`src/rtl/decode_ctrl_pipe.sv`:
```
// MIPS ID-stage control decoder with a registered ID/EX control slot.
// Handles jump/branch squash slots, load-use interlock, downstream hold and a sticky illegal-opcode flag.
module decode_ctrl_pipe #(
  parameter int unsigned ALUCTR_W   = 5,
  parameter int unsigned KILL_SLOTS = 1,
  parameter int unsigned EN_LOADUSE = 1
) (
  input  logic                clk,
  input  logic                rst,
  input  logic                in_valid,
  input  logic [31:0]         instruction,
  input  logic                hold,
  input  logic                branch_taken,
  output logic                out_valid,
  output logic                regdst,
  output logic                branch,
  output logic                memtoreg,
  output logic                alusrc1,
  output logic                alusrc2,
  output logic                regwrite,
  output logic                extop,
  output logic [1:0]          jump,
  output logic [1:0]          memread,
  output logic [1:0]          memwrite,
  output logic [ALUCTR_W-1:0] aluctr,
  output logic [4:0]          dest,
  output logic                stall_req,
  output logic                illegal_op
);

  typedef enum logic [1:0] {RUN, KILL, STALL} state_t;

  typedef struct packed {
    logic       valid;
    logic       regdst;
    logic       branch;
    logic       memtoreg;
    logic       alusrc1;
    logic       alusrc2;
    logic       regwrite;
    logic       extop;
    logic [1:0] jump;
    logic [1:0] memread;
    logic [1:0] memwrite;
    logic [4:0] alu;
    logic [4:0] dest;
  } ctrl_t;

  localparam logic [1:0] KILL_LOAD = 2'(KILL_SLOTS);

  state_t     state_q, state_d;
  logic [1:0] cnt_q, cnt_d;
  ctrl_t      ctrl_q, ctrl_d, dec;
  logic       illegal_q, illegal_d;

  logic [5:0] op, func;
  logic [4:0] rs, rt, rd;
  logic       is_r, is_ialu, is_load, is_store, is_branch, is_jmp, supported;
  logic       uses_rt, hazard;

  assign op   = instruction[31:26];
  assign rs   = instruction[25:21];
  assign rt   = instruction[20:16];
  assign rd   = instruction[15:11];
  assign func = instruction[5:0];

  // Instruction class and decoded control word
  always_comb begin
    is_r      = (op == 6'h00);
    is_ialu   = op inside {6'h08, 6'h09, 6'h0A, 6'h0B, 6'h0C, 6'h0D, 6'h0E, 6'h0F};
    is_load   = op inside {6'h20, 6'h21, 6'h23};
    is_store  = op inside {6'h28, 6'h29, 6'h2B};
    is_branch = (op inside {6'h04, 6'h05, 6'h06, 6'h07}) ||
                ((op == 6'h01) && (rt inside {5'd0, 5'd1}));
    supported = is_r | is_ialu | is_load | is_store | is_branch |
                (op == 6'h02) | (op == 6'h03);
    uses_rt   = is_r | (op == 6'h04) | (op == 6'h05) | is_store;

    dec          = '0;
    dec.valid    = 1'b1;
    dec.regdst   = is_r;
    dec.branch   = is_branch;
    dec.memtoreg = is_load;
    dec.alusrc1  = is_r && ((func == 6'b000000) || (func[5:1] == 5'b00001));
    dec.alusrc2  = is_load | is_store | is_ialu;
    dec.regwrite = is_r | is_ialu | is_load | (op == 6'h03);
    dec.extop    = (op inside {6'h08, 6'h09, 6'h0A, 6'h0B}) | is_load | is_store | is_branch;
    if (op == 6'h02)                     dec.jump = 2'b01;
    else if (op == 6'h03)                dec.jump = 2'b11;
    else if (is_r && func == 6'b001000)  dec.jump = 2'b10;
    case (op)
      6'h20:   dec.memread  = 2'b01;
      6'h21:   dec.memread  = 2'b10;
      6'h23:   dec.memread  = 2'b11;
      6'h28:   dec.memwrite = 2'b01;
      6'h29:   dec.memwrite = 2'b10;
      6'h2B:   dec.memwrite = 2'b11;
      default: ;
    endcase
    case (op)
      6'h00:   dec.alu = {func[5], func[3:0]};
      6'h08:   dec.alu = 5'b10000;
      6'h09, 6'h20, 6'h21, 6'h23, 6'h28, 6'h29, 6'h2B:
               dec.alu = 5'b10001;
      6'h0A:   dec.alu = 5'b11010;
      6'h0B:   dec.alu = 5'b11011;
      6'h0C:   dec.alu = 5'b10100;
      6'h0D:   dec.alu = 5'b10101;
      6'h0E:   dec.alu = 5'b10110;
      6'h0F:   dec.alu = 5'b11000;
      6'h04:   dec.alu = 5'b10011;
      6'h03:   dec.alu = 5'b01000;
      default: dec.alu = 5'b00000;
    endcase
    dec.dest = is_r ? rd : ((op == 6'h03) ? 5'd31 : rt);
    // All-zero word is the canonical nop: a valid slot with no side effects
    if (instruction == 32'h0) begin
      dec       = '0;
      dec.valid = 1'b1;
    end
    is_jmp = (dec.jump != 2'b00);
  end

  // Load-use interlock against the load currently sitting in ID/EX
  assign hazard = ctrl_q.valid && ctrl_q.memtoreg && (ctrl_q.dest != 5'd0) && in_valid &&
                  ((rs == ctrl_q.dest) || (uses_rt && (rt == ctrl_q.dest)));
  assign stall_req = (EN_LOADUSE != 0) && !rst && (state_q == RUN) && !branch_taken && hazard;

  // Next-state and next control slot
  always_comb begin
    state_d   = state_q;
    cnt_d     = cnt_q;
    ctrl_d    = ctrl_q;
    illegal_d = illegal_q;
    if (!hold) begin
      ctrl_d = '0;
      if (branch_taken) begin
        state_d = (KILL_SLOTS > 0) ? KILL : RUN;
        cnt_d   = KILL_LOAD;
      end else if (state_q == KILL) begin
        cnt_d = cnt_q - 2'd1;
        if (cnt_q <= 2'd1) begin
          state_d = RUN;
          cnt_d   = 2'd0;
        end
      end else if (stall_req) begin
        state_d = STALL;
      end else begin
        state_d = RUN;
        if (in_valid) begin
          if (supported) begin
            ctrl_d = dec;
            if (is_jmp && (KILL_SLOTS > 0)) begin
              state_d = KILL;
              cnt_d   = KILL_LOAD;
            end
          end else begin
            illegal_d = 1'b1;
          end
        end
      end
    end
  end

  always_ff @(posedge clk) begin
    if (rst) begin
      state_q   <= RUN;
      cnt_q     <= 2'd0;
      ctrl_q    <= '0;
      illegal_q <= 1'b0;
    end else begin
      state_q   <= state_d;
      cnt_q     <= cnt_d;
      ctrl_q    <= ctrl_d;
      illegal_q <= illegal_d;
    end
  end

  assign out_valid  = ctrl_q.valid;
  assign regdst     = ctrl_q.regdst;
  assign branch     = ctrl_q.branch;
  assign memtoreg   = ctrl_q.memtoreg;
  assign alusrc1    = ctrl_q.alusrc1;
  assign alusrc2    = ctrl_q.alusrc2;
  assign regwrite   = ctrl_q.regwrite;
  assign extop      = ctrl_q.extop;
  assign jump       = ctrl_q.jump;
  assign memread    = ctrl_q.memread;
  assign memwrite   = ctrl_q.memwrite;
  assign aluctr     = ALUCTR_W'(ctrl_q.alu);
  assign dest       = ctrl_q.dest;
  assign illegal_op = illegal_q;

endmodule

```
`config.mk`:
```
export PLATFORM = asap7
export DESIGN_NAME = decode_ctrl_pipe
export DESIGN_NICKNAME = d
export VERILOG_FILES = /design/src/rtl/decode_ctrl_pipe.sv
export SDC_FILE = /design/constraint.sdc
export NUM_CORES = 1
export LEC_CHECK = 0
export BUFFER_PORTS_ARGS = -buffer_cell BUFx2_ASAP7_75t_R
export CAP_MARGIN = 10
export CORE_MARGIN = 0.5
export CORE_UTILIZATION = 57
export CORNER = BC
export CTS_BUF_LIST = BUFx4_ASAP7_75t_R BUFx8_ASAP7_75t_R BUFx16f_ASAP7_75t_R
export CTS_CLUSTER_DIAMETER = 40
export DETAILED_ROUTE_END_ITERATION = 7
export PLACE_DENSITY = 0.95
export SYNTH_ARGS = -nofsm -noshare
export SYNTH_HDL_FRONTEND = slang
export SYNTH_SLANG_ARGS = --single-unit
```
`constraint.sdc`:
```
# times in ps, capacitances in fF
create_clock -name clk -period 610 [get_ports clk]
set_input_delay 30.5 -clock clk [delete_from_list [all_inputs] [get_ports clk]]
set_output_delay 30.5 -clock clk [all_outputs]
set_load 2 [all_outputs]
```
==> results of run 1 <==
-- power by group through the flow --
stage / registers [mW] / logic [mW] / clock network (mW)
after detailed placement: 0.0764 / 0.0319 / 0
after floorplan: 0.0762 / 0.0243 / 0
after global placement: 0.0763 / 0.0316 / 0
after CTS: 0.0740 / 0.0321 / 0.0500
after global routing: 0.0740 / 0.0336 / 0.0523
final: 0.0739 / 0.0324 / 0.0503
-- final cells by class --
cell class,count,share of cell area
clock buffer,6,0.01810
inverter,38,0.05043
clock inverter,2,0.003448
timing repair buffer,62,0.1336
sequential,29,0.2500
multi-input combinational,157,0.5013
tap,50,0.04310
-- worst max-delay path, cell delays in order (launching register included) --
cell and delay (ps):
DFFHQNx1 46, INVx2 9, OR4x1 26, OR4x1 34, OR5x1 41, OAI21x1 15, BUFx2 20
-- Yosys cell counts --
master	number
INVx1	35
DFFHQNx1	29
AO32x1	23
NOR2x1	15
AND2x2	13
AND3x1	12
OA21x2	11
OA211x2	10
XNOR2x2	10
BUFx2	9
OR3x1	9
OR4x1	9
NAND2x1	7
AO21x1	6
OR5x1	5
AND4x1	3
AOI21x1	3
INVx2	3
OAI21x1	3
AND5x1	2
AO33x2	2
AOI211x1	2
BUFx3	2
BUFx6f	2
OR2x2	2
AND2x4	1
AND3x2	1
AO221x1	1
AO22x1	1
AOI221x1	1
AOI22x1	1
BUFx4	1
MAJx2	1
OA22x2	1
OA33x2	1
OR3x2	1
-- sequential cells by signal (all words and copies together) (netlist names), 2 cells and up --
register and cells:
memread 2, memwrite 2, cnt_q 2, aluctr 5, state_q 2, jump 2, dest 5
-- routing by layer --
metal	up-vias	wire length [µm]
M1	980	-
M7	-	0
M6	0	0
M4	46	76
M3	246	312
M2	1322	202
M5	0	25
-- cells by family (layout without fill, tap and decap cells) --
family | after synthesis | after routing | synth area share
AOI/OAI and AO/OA | 66 | 66 | 0.2737
and+or+nand+nor | 80 | 80 | 0.2634
adders and majority gates | 1 | 1 | 0.004630
buffers and inverters | 52 | 108 | 0.1034
DFF | 29 | 29 | 0.2984
xor gates and xnor gates | 10 | 10 | 0.05658
-- final timing paths --
path / from / end / slack [ps]
worst min-delay path: rst / cnt_q[1]$_SDFFE_PP0P_ / 9
worst min register to register: cnt_q[1]$_SDFFE_PP0P_ / cnt_q[1]$_SDFFE_PP0P_ / 37
worst max register to register: state_q[0]$_SDFFE_PP0P_ / aluctr[0]$_SDFFE_PP0N_ / 383
worst max-delay path: state_q[0]$_SDFFE_PP0P_ / stall_req / 346
-- metrics by stage --
stage               std cells  instance area (µm²)  hold WS, ps  utilization  power, mW
global placement          336                33.10        36.75       0.7039     0.1080
CTS                       344                33.83        8.965       0.7194     0.1561
detailed placement        336                33.10        37.21       0.7039     0.1083
finish                    344                33.83        9.047       0.7194     0.1566
floorplan                 238                28.34        35.44            -     0.1005
global route              344                33.83        8.574       0.7194     0.1598
==> impl_metrics.yaml, run 1 <==
sta:
  setup_slack_ps: 346.3
  rsz0062_at_grt: "false"
  worst_slew_pin_slew_ps: 162.1
  fin_crit_sh: 0.4323
  layout_min_cycle_time_ps: 263.7
  finClkSkew_ps: 1.678
  setup_tns_ps: 0
  final_max_slew_viol_count: 0
  hold_violations: 0
  fmax_mhz: 3792
  finalSetupViolations: 0
  slew_headroom: 0.4934
pwr:
  comb_power_share: 0.207
  intPower_mw: 0.1122
  p_sw_mw: 0.04436
  seqPwrFrac: 0.472
  clkPwrFrac: 0.321
  p_sw_frac: 0.2833
  power_density_mw_per_mm2: 4629
  leakage_nw: 21.46
  worst_ir_drop_vdd_mv: 1.148
finish:
  final_layout_size_suffix_gt1_frac: 0.4320
  final_cell_mix: "62 x BUFx2, 35 x INVx1, 29 x DFFHQNx1"
  num-nets-final: 330
  multi_input_area_um2: 16.96
  diodes: 0
  mostFrequentLayoutCell: "BUFx2"
  nFillCells: 245
  regArea_um2: 8.456
  area_delta_synth_final_pct: 19.34
setup_path:
  endpoint_kind: "primary output"
  critPathMaxFanout: 5
  crit_required_ps: 580
  worst-r2r-cell-count: 7
  crit_arrival_ps: 233
  worst-setup-path-type: "flip-flop to primary output"
  startpoint_type: "flip-flop"
drt:
  ant_nets: 0
  wl_per_cell_um: 1.791
  viasPerCell: 7.541
  vias: 2594
  drc_errors: 0
  drtIter0Drc: 72
  drt_wl_total_um: 616
  drtPass1Iterations: 4
logic_synthesis:
  syn_area_um2: 28.34
  syn-num-nets: 275
  ys_seq_area_frac: 0.2984
  synth_top_area_cell: "DFFHQNx1"
  synth_top_area_share: 0.2984
  ys.warnings.count: 1
  synth_area_leaders: "DFFHQNx1 30%, AO32x1 9.5%, XNOR2x2 5.7%"
  ys_types: 36
  synth-seq-cells: 29
  synthCells: 238
  avgSynthCellArea_um2: 0.1191
die:
  start_util: 0.6028
  rows: 25
  die_w_um: 8.051
  io_pins: 63
  die_h_um: 8.051
  coreArea_um2: 47.02
  dieArea_um2: 64.82
clock_tree:
  cts-resized-gates: 0
  cts.path.max_buffers: 2
  h-tree-depth: 2
  cts_buffers: 5
  insertion_delay_ps: 40
  cts_tree: "done"
  post-cts-setup-buffers: 0
  path_clk_slew_ps: 14
  cts_root_buffer: "BUFx4"
  clkSinkCount: 29
  hold_buffers: 0
global_routing:
  gr-total-overflow: 0
  grt_pass1_vias: 2419
  grtUsagem2: 0.2619
  grt_pass1_wl_um: 1007
  gr-usage-m3: 0.2372
  grt_start_max_net_pins: 38
  m4_usage: 0.03912
  busiest_layer: "M2"
  grt.total_usage: 0.1188
place:
  dp_hpwl_um: 469.8
  place_ws_ps: 373.5
  gp_congestion: 0.5356
  io_buffer_count: 62
job:
  cap_violations: 0
hold_path:
  hold_depth: 2
  hold_path_class: "primary input to flip-flop"
run_status:
  status: "completed"
Note: power is estimated with default switching activity, not from simulation.
==> inputs of run 2 (changes only) <==
CORE_UTILIZATION = 48   (was 57)
PLACE_DENSITY = 0.89   (was 0.95)
clock period = 230 ps   (was 610 ps; I/O delays follow)
==> run 2 against run 1 <==
Net effect:
- non-clock buffer count rose by 12
- combinational power increased to 2.8 times the previous value
- clock skew increased by 0.62 ps
- critical path depth up 2
- flip-flop and latch count is the same
- routed wire length grew 7.8%
- total power rose to 2.9 times the previous value
- core utilization fell by 11 points
- final cell count increased by 5.2%
- die area up 16%
- worst hold slack worse by 6.2 ps
- critical path type is now flip-flop to flip-flop
==> impl_metrics.yaml, run 2 (synthesized netlist as in run 1, its figures left out) <==
finish:
  num-nets-final: 342
  final_layout_size_suffix_gt1_frac: 0.4542
  final_cell_mix: "65 x BUFx2, 35 x INVx1, 29 x DFFHQNx1"
  nFillCells: 298
  mostFrequentLayoutCell: "BUFx2"
  diodes: 0
  area_delta_synth_final_pct: 24.28
sta:
  hold_violations: 0
  fmax_mhz: 4518
  worst_slew_pin_slew_ps: 47.01
  finClkSkew_ps: 2.302
  setup_slack_ps: 8.686
  fin_crit_sh: 0.9622
  rsz0062_at_grt: "false"
  layout_min_cycle_time_ps: 221.3
  setup_tns_ps: 0
  slew_headroom: 0.8531
  finalSetupViolations: 0
  whs_ps: 2.862
  final_max_slew_viol_count: 0
pwr:
  seqPwrFrac: 0.431
  worst_ir_drop_vdd_mv: 3.437
  p_sw_mw: 0.1243
  power_density_mw_per_mm2: 12880
  clkPwrFrac: 0.369
  leakage_nw: 22.68
  intPower_mw: 0.3295
  comb_power_share: 0.200
  p_total_mw: 0.4538
  p_sw_frac: 0.2739
global_routing:
  grt_pass1_wl_um: 1077
  grt.total_usage: 0.1082
  gr-total-overflow: 0
  grt_pass1_vias: 2420
  grt_start_max_net_pins: 24
die:
  rows: 28
  die_h_um: 8.684
  io_pins: 63
  dieArea_um2: 75.41
  coreArea_um2: 57.56
  die_w_um: 8.684
  start_util: 0.4924
run_status:
  status: "completed"
clock_tree:
  path_clk_slew_ps: 16
  cts_buffers: 5
  cts_tree: "done"
  cts-resized-gates: 0
  cts_root_buffer: "BUFx4"
  cts.path.max_buffers: 2
  h-tree-depth: 2
  clkSinkCount: 29
  insertion_delay_ps: 40
setup_path:
  startpoint_type: "flip-flop"
  endpoint_kind: "flip-flop"
  crit_arrival_ps: 261
  critPathMaxFanout: 13
  path_common_cell: "OR4x1"
  cpMaxStageDelayCell: "DFFHQNx1"
  path_cells: "INVx2 -> OR4x1 -> OR4x1 -> OR5x1 -> BUFx3 -> AND3x2 -> AND2x4 -> AO32x1"
  cpPeakStageDelay_ps: 43
  crit_required_ps: 270
  worst-setup-path-type: "flip-flop to flip-flop"
drt:
  drtIter0Drc: 74
  wl_per_cell_um: 1.834
  ant_nets: 0
  viasPerCell: 7.331
  drc_errors: 0
  drtPass1Iterations: 4
  vias: 2654
  drt_wl_total_um: 664
place:
  io_buffer_count: 62
  dp_hpwl_um: 503.5
  place_ws_ps: 11.29
  gp_congestion: 0.5189
hold_path:
  hold_path_class: "primary input to flip-flop"
job:
  cap_violations: 0
run 2: cell count changes in the layout (fill, tap and decap cells not counted), sizes merged:
cell	before	now
BUF	68	80
run 2: power by group through the flow:
stage | clock [mW] | combinational (mW) | sequential (mW)
4_1_cts | 0.166 | 0.0894 | 0.196
3_5_place_dp | 0 | 0.0875 | 0.202
3_3_place_gp | 0 | 0.0867 | 0.202
2_1_floorplan | 0 | 0.0643 | 0.202
6_report | 0.167 | 0.0908 | 0.196
5_1_grt | 0.172 | 0.0938 | 0.196
run 2: metrics by stage:
stage | util | std cells | instance area [µm²]
2_1_floorplan | - | 238 | 28.34
3_3_place_gp | 0.5871 | 348 | 33.80
3_5_place_dp | 0.5871 | 348 | 33.80
4_1_cts | 0.6107 | 361 | 35.15
5_1_grt | 0.6120 | 362 | 35.23
6_report | 0.6120 | 362 | 35.23
run 2: area by class of cell:
class	instances	area [µm²]	share of cell area
multi-input cells	157	16.96	0.4814
flip-flops and latches	29	8.456	0.2401
well taps	56	1.633	0.04636
clock buffers	6	0.8311	0.02359
inverters	38	1.706	0.04843
repair buffers	74	5.526	0.1569
clock inverters	2	0.1166	0.003311
run 2: path summary, 6_finish.rpt:
kind                      startpoint               endpoint  slack [ps]  cells past startpoint
max reg2reg  state_q[0]$_SDFFE_PP0P_     extop$_SDFFE_PP0N_           9                      8
min                             hold    regdst$_SDFFE_PP0N_           3                      2
max          state_q[0]$_SDFFE_PP0P_     extop$_SDFFE_PP0N_           9                      8
min reg2reg    cnt_q[1]$_SDFFE_PP0P_  cnt_q[1]$_SDFFE_PP0P_          37                      1
run 2: repair_timing:
action | CTS | global route
hold endpoints to repair | 2 | 1
setup buffers | 3 | 0
setup endpoints to repair | 1 | 1
hold buffers | 2 | 1
pin swaps | 1 | 1
run 2: per-layer routing:
metal	wire, µm	GRT usage
M7	0	0
M6	1	0
M5	24	0.02660
M4	85	0.03306
M3	318	0.2082
M2	234	0.2590
run 2: worst max-delay path: cells and delay by family, from the launching register on:
family                 cells  cell delay, ps
DFF                        1              43
and+or+nand+nor            5             126
buffers and inverters      2              25
AOI/OAI and AO/OA          1              24
==> inputs of run 3 (changes only) <==
CORE_UTILIZATION = 35   (was 48)
PLACE_DENSITY = 0.72   (was 0.89)
REMOVE_ABC_BUFFERS = 1   (was default)
==> run 3 against run 2 <==
Net effect:
- non-clock buffer count increased by 5
- worst hold slack improved by 1.3 ps
- flip-flop and latch count unchanged
- critical path depth decreased by 2
- total power decreased by 0.94%
- core utilization decreased by 16 points
- count of clock-buffer cells in the layout increased by 1
==> impl_metrics.yaml, run 3 (synthesized netlist as in run 1, its figures left out) <==
run_status:
  status: "completed"
finish:
  nFillCells: 439
  num-nets-final: 347
  final_layout_size_suffix_gt1_frac: 0.4662
  final_util: 0.4538
  final_cell_mix: "63 x BUFx2, 35 x INVx1, 28 x DFFHQNx1"
  multi_input_area_um2: 16.96
  regArea_um2: 8.471
  mostFrequentLayoutCell: "BUFx2"
  area_delta_synth_final_pct: 27.11
  diodes: 0
setup_path:
  path_common_cell: "OR4x1"
  critPathMaxFanout: 5
  endpoint_kind: "primary output"
  path_buf_inv: 2
  cp_top_family: "simple AND/OR/NAND/NOR gates"
  startpoint_type: "flip-flop"
  cpMaxStageDelayCell: "DFFHQNx1"
  crit_arrival_ps: 216
  cpPeakStageDelay_ps: 42
  crit_required_ps: 219
  worst-setup-path-type: "flip-flop to primary output"
  path_cells: "INVx2 -> OR4x1 -> OR4x1 -> OR5x1 -> OAI21x1 -> BUFx3"
die:
  dieArea_um2: 99.96
  rows: 33
  die_w_um: 9.998
  io_pins: 63
  start_util: 0.3570
  die_h_um: 9.998
  coreArea_um2: 79.39
pwr:
  seqPwrFrac: 0.436
  p_sw_frac: 0.2688
  intPower_mw: 0.3287
  power_density_mw_per_mm2: 12480
  p_total_mw: 0.4495
  worst_ir_drop_vdd_mv: 3.105
  comb_power_share: 0.203
  leakage_nw: 23.63
  clkPwrFrac: 0.361
  p_sw_mw: 0.1208
sta:
  finClkSkew_ps: 1.874
  fmax_mhz: 4400
  layout_min_cycle_time_ps: 227.3
  worst_slew_pin_slew_ps: 51.86
  finalSetupViolations: 0
  whs_ps: 4.203
  slew_headroom: 0.8379
  fin_crit_sh: 0.9882
  hold_violations: 0
  final_max_slew_viol_count: 0
clock_tree:
  clkSinkCount: 29
  cts_buffers: 5
  h-tree-depth: 2
  cts.path.max_buffers: 2
  path_clk_slew_ps: 15
  cts_root_buffer: "BUFx4"
  cts_tree: "done"
  insertion_delay_ps: 40
place:
  dp_hpwl_um: 517.1
  io_buffer_count: 62
  gp_congestion: 0.5397
global_routing:
  grt_start_max_net_pins: 29
  gr-total-overflow: 0
  grt_pass1_vias: 2495
  grt_pass1_wl_um: 1108
  grt.total_usage: 0.08632
drt:
  drc_errors: 0
  ant_nets: 0
  wl_per_cell_um: 1.804
  dr_wl_m3_um: 333
  vias: 2599
  drt_wl_total_um: 680
  drtIter0Drc: 50
  wl_m2_um: 247
  drtPass1Iterations: 3
  viasPerCell: 6.894
  wl_m4_um: 65
  routed.top_layer: "M5"
hold_path:
  hold_path_class: "primary input to flip-flop"
job:
  cap_violations: 0
==> run 3: cell types whose count changed in the layout (fill, tap and decap cells not counted), sizes merged <==
cell and delta:
INV -1, BUF +6
==> run 3: power by group through the flow <==
| stage | registers, mW | clock network [mW] | logic, mW |
|---|---|---|---|
| after global routing | 0.196 | 0.170 | 0.0949 |
| after CTS | 0.196 | 0.163 | 0.0907 |
| after detailed placement | 0.202 | 0 | 0.0883 |
| final | 0.196 | 0.162 | 0.0914 |
| after floorplan | 0.202 | 0 | 0.0511 |
| after global placement | 0.202 | 0 | 0.0877 |
==> run 3: cell type report <==
type                            count  area share
Timing Repair Buffer               79      0.1679
Clock buffer                        7     0.02388
Sequential cell                    29      0.2351
Inverter                           38     0.04735
Multi-Input combinational cell    157      0.4707
Clock inverter                      1    0.001619
Tap cell                           66     0.05342
==> run 3: worst paths after layout <==
path,cells past startpoint,end,slack [ps],from
setup reg to reg,8,aluctr[2]$_SDFFE_PP0N_,7,state_q[0]$_SDFFE_PP0P_
hold reg to reg,1,cnt_q[1]$_SDFFE_PP0P_,38,cnt_q[1]$_SDFFE_PP0P_
hold / removal,4,alusrc1$_SDFFE_PP0N_,4,instruction[0]
setup / recovery,6,stall_req,3,state_q[0]$_SDFFE_PP0P_
==> run 3: through the flow <==
step / setup TNS [ps] / setup WS [ps] / area [µm²] / instances
global route: -0.4087 / -0.4087 / 36.03 / 377
detailed placement: 0 / 11.31 / 34.23 / 359
global placement: 0 / 13.86 / 34.23 / 359
floorplan: 0 / 14.89 / 27.12 / 224
finish: 0 / 2.715 / 36.03 / 377
CTS: 0 / 0.9326 / 35.82 / 375
==> run 3: repair_timing <==
action | 4_1_cts | 5_1_grt
gates cloned | 0 | 0
setup endpoints to repair | 1 | 1
pin swaps | 1 | 2
gates resized for setup | 0 | 2
setup buffers | 6 | 2
hold buffers | 2 | 0
hold endpoints to repair | 2 | 0
==> run 3: layer usage <==
metal / global-route usage / vias up
M2: 0.1830 / 1344
M1: - / 1014
M3: 0.1745 / 189
M7: 0 / -
M6: 0 / 0
M5: 0.03335 / 0
M4: 0.02759 / 52
==> run 3: worst reg2reg max path, stage delays in order, from the launching register on <==
cell      delay, ps
DFFHQNx1         42
INVx2             9
OR4x1            26
OR4x1            25
OR5x1            39
BUFx3            17
AND3x2           16
AND2x4           20
AO32x1           27
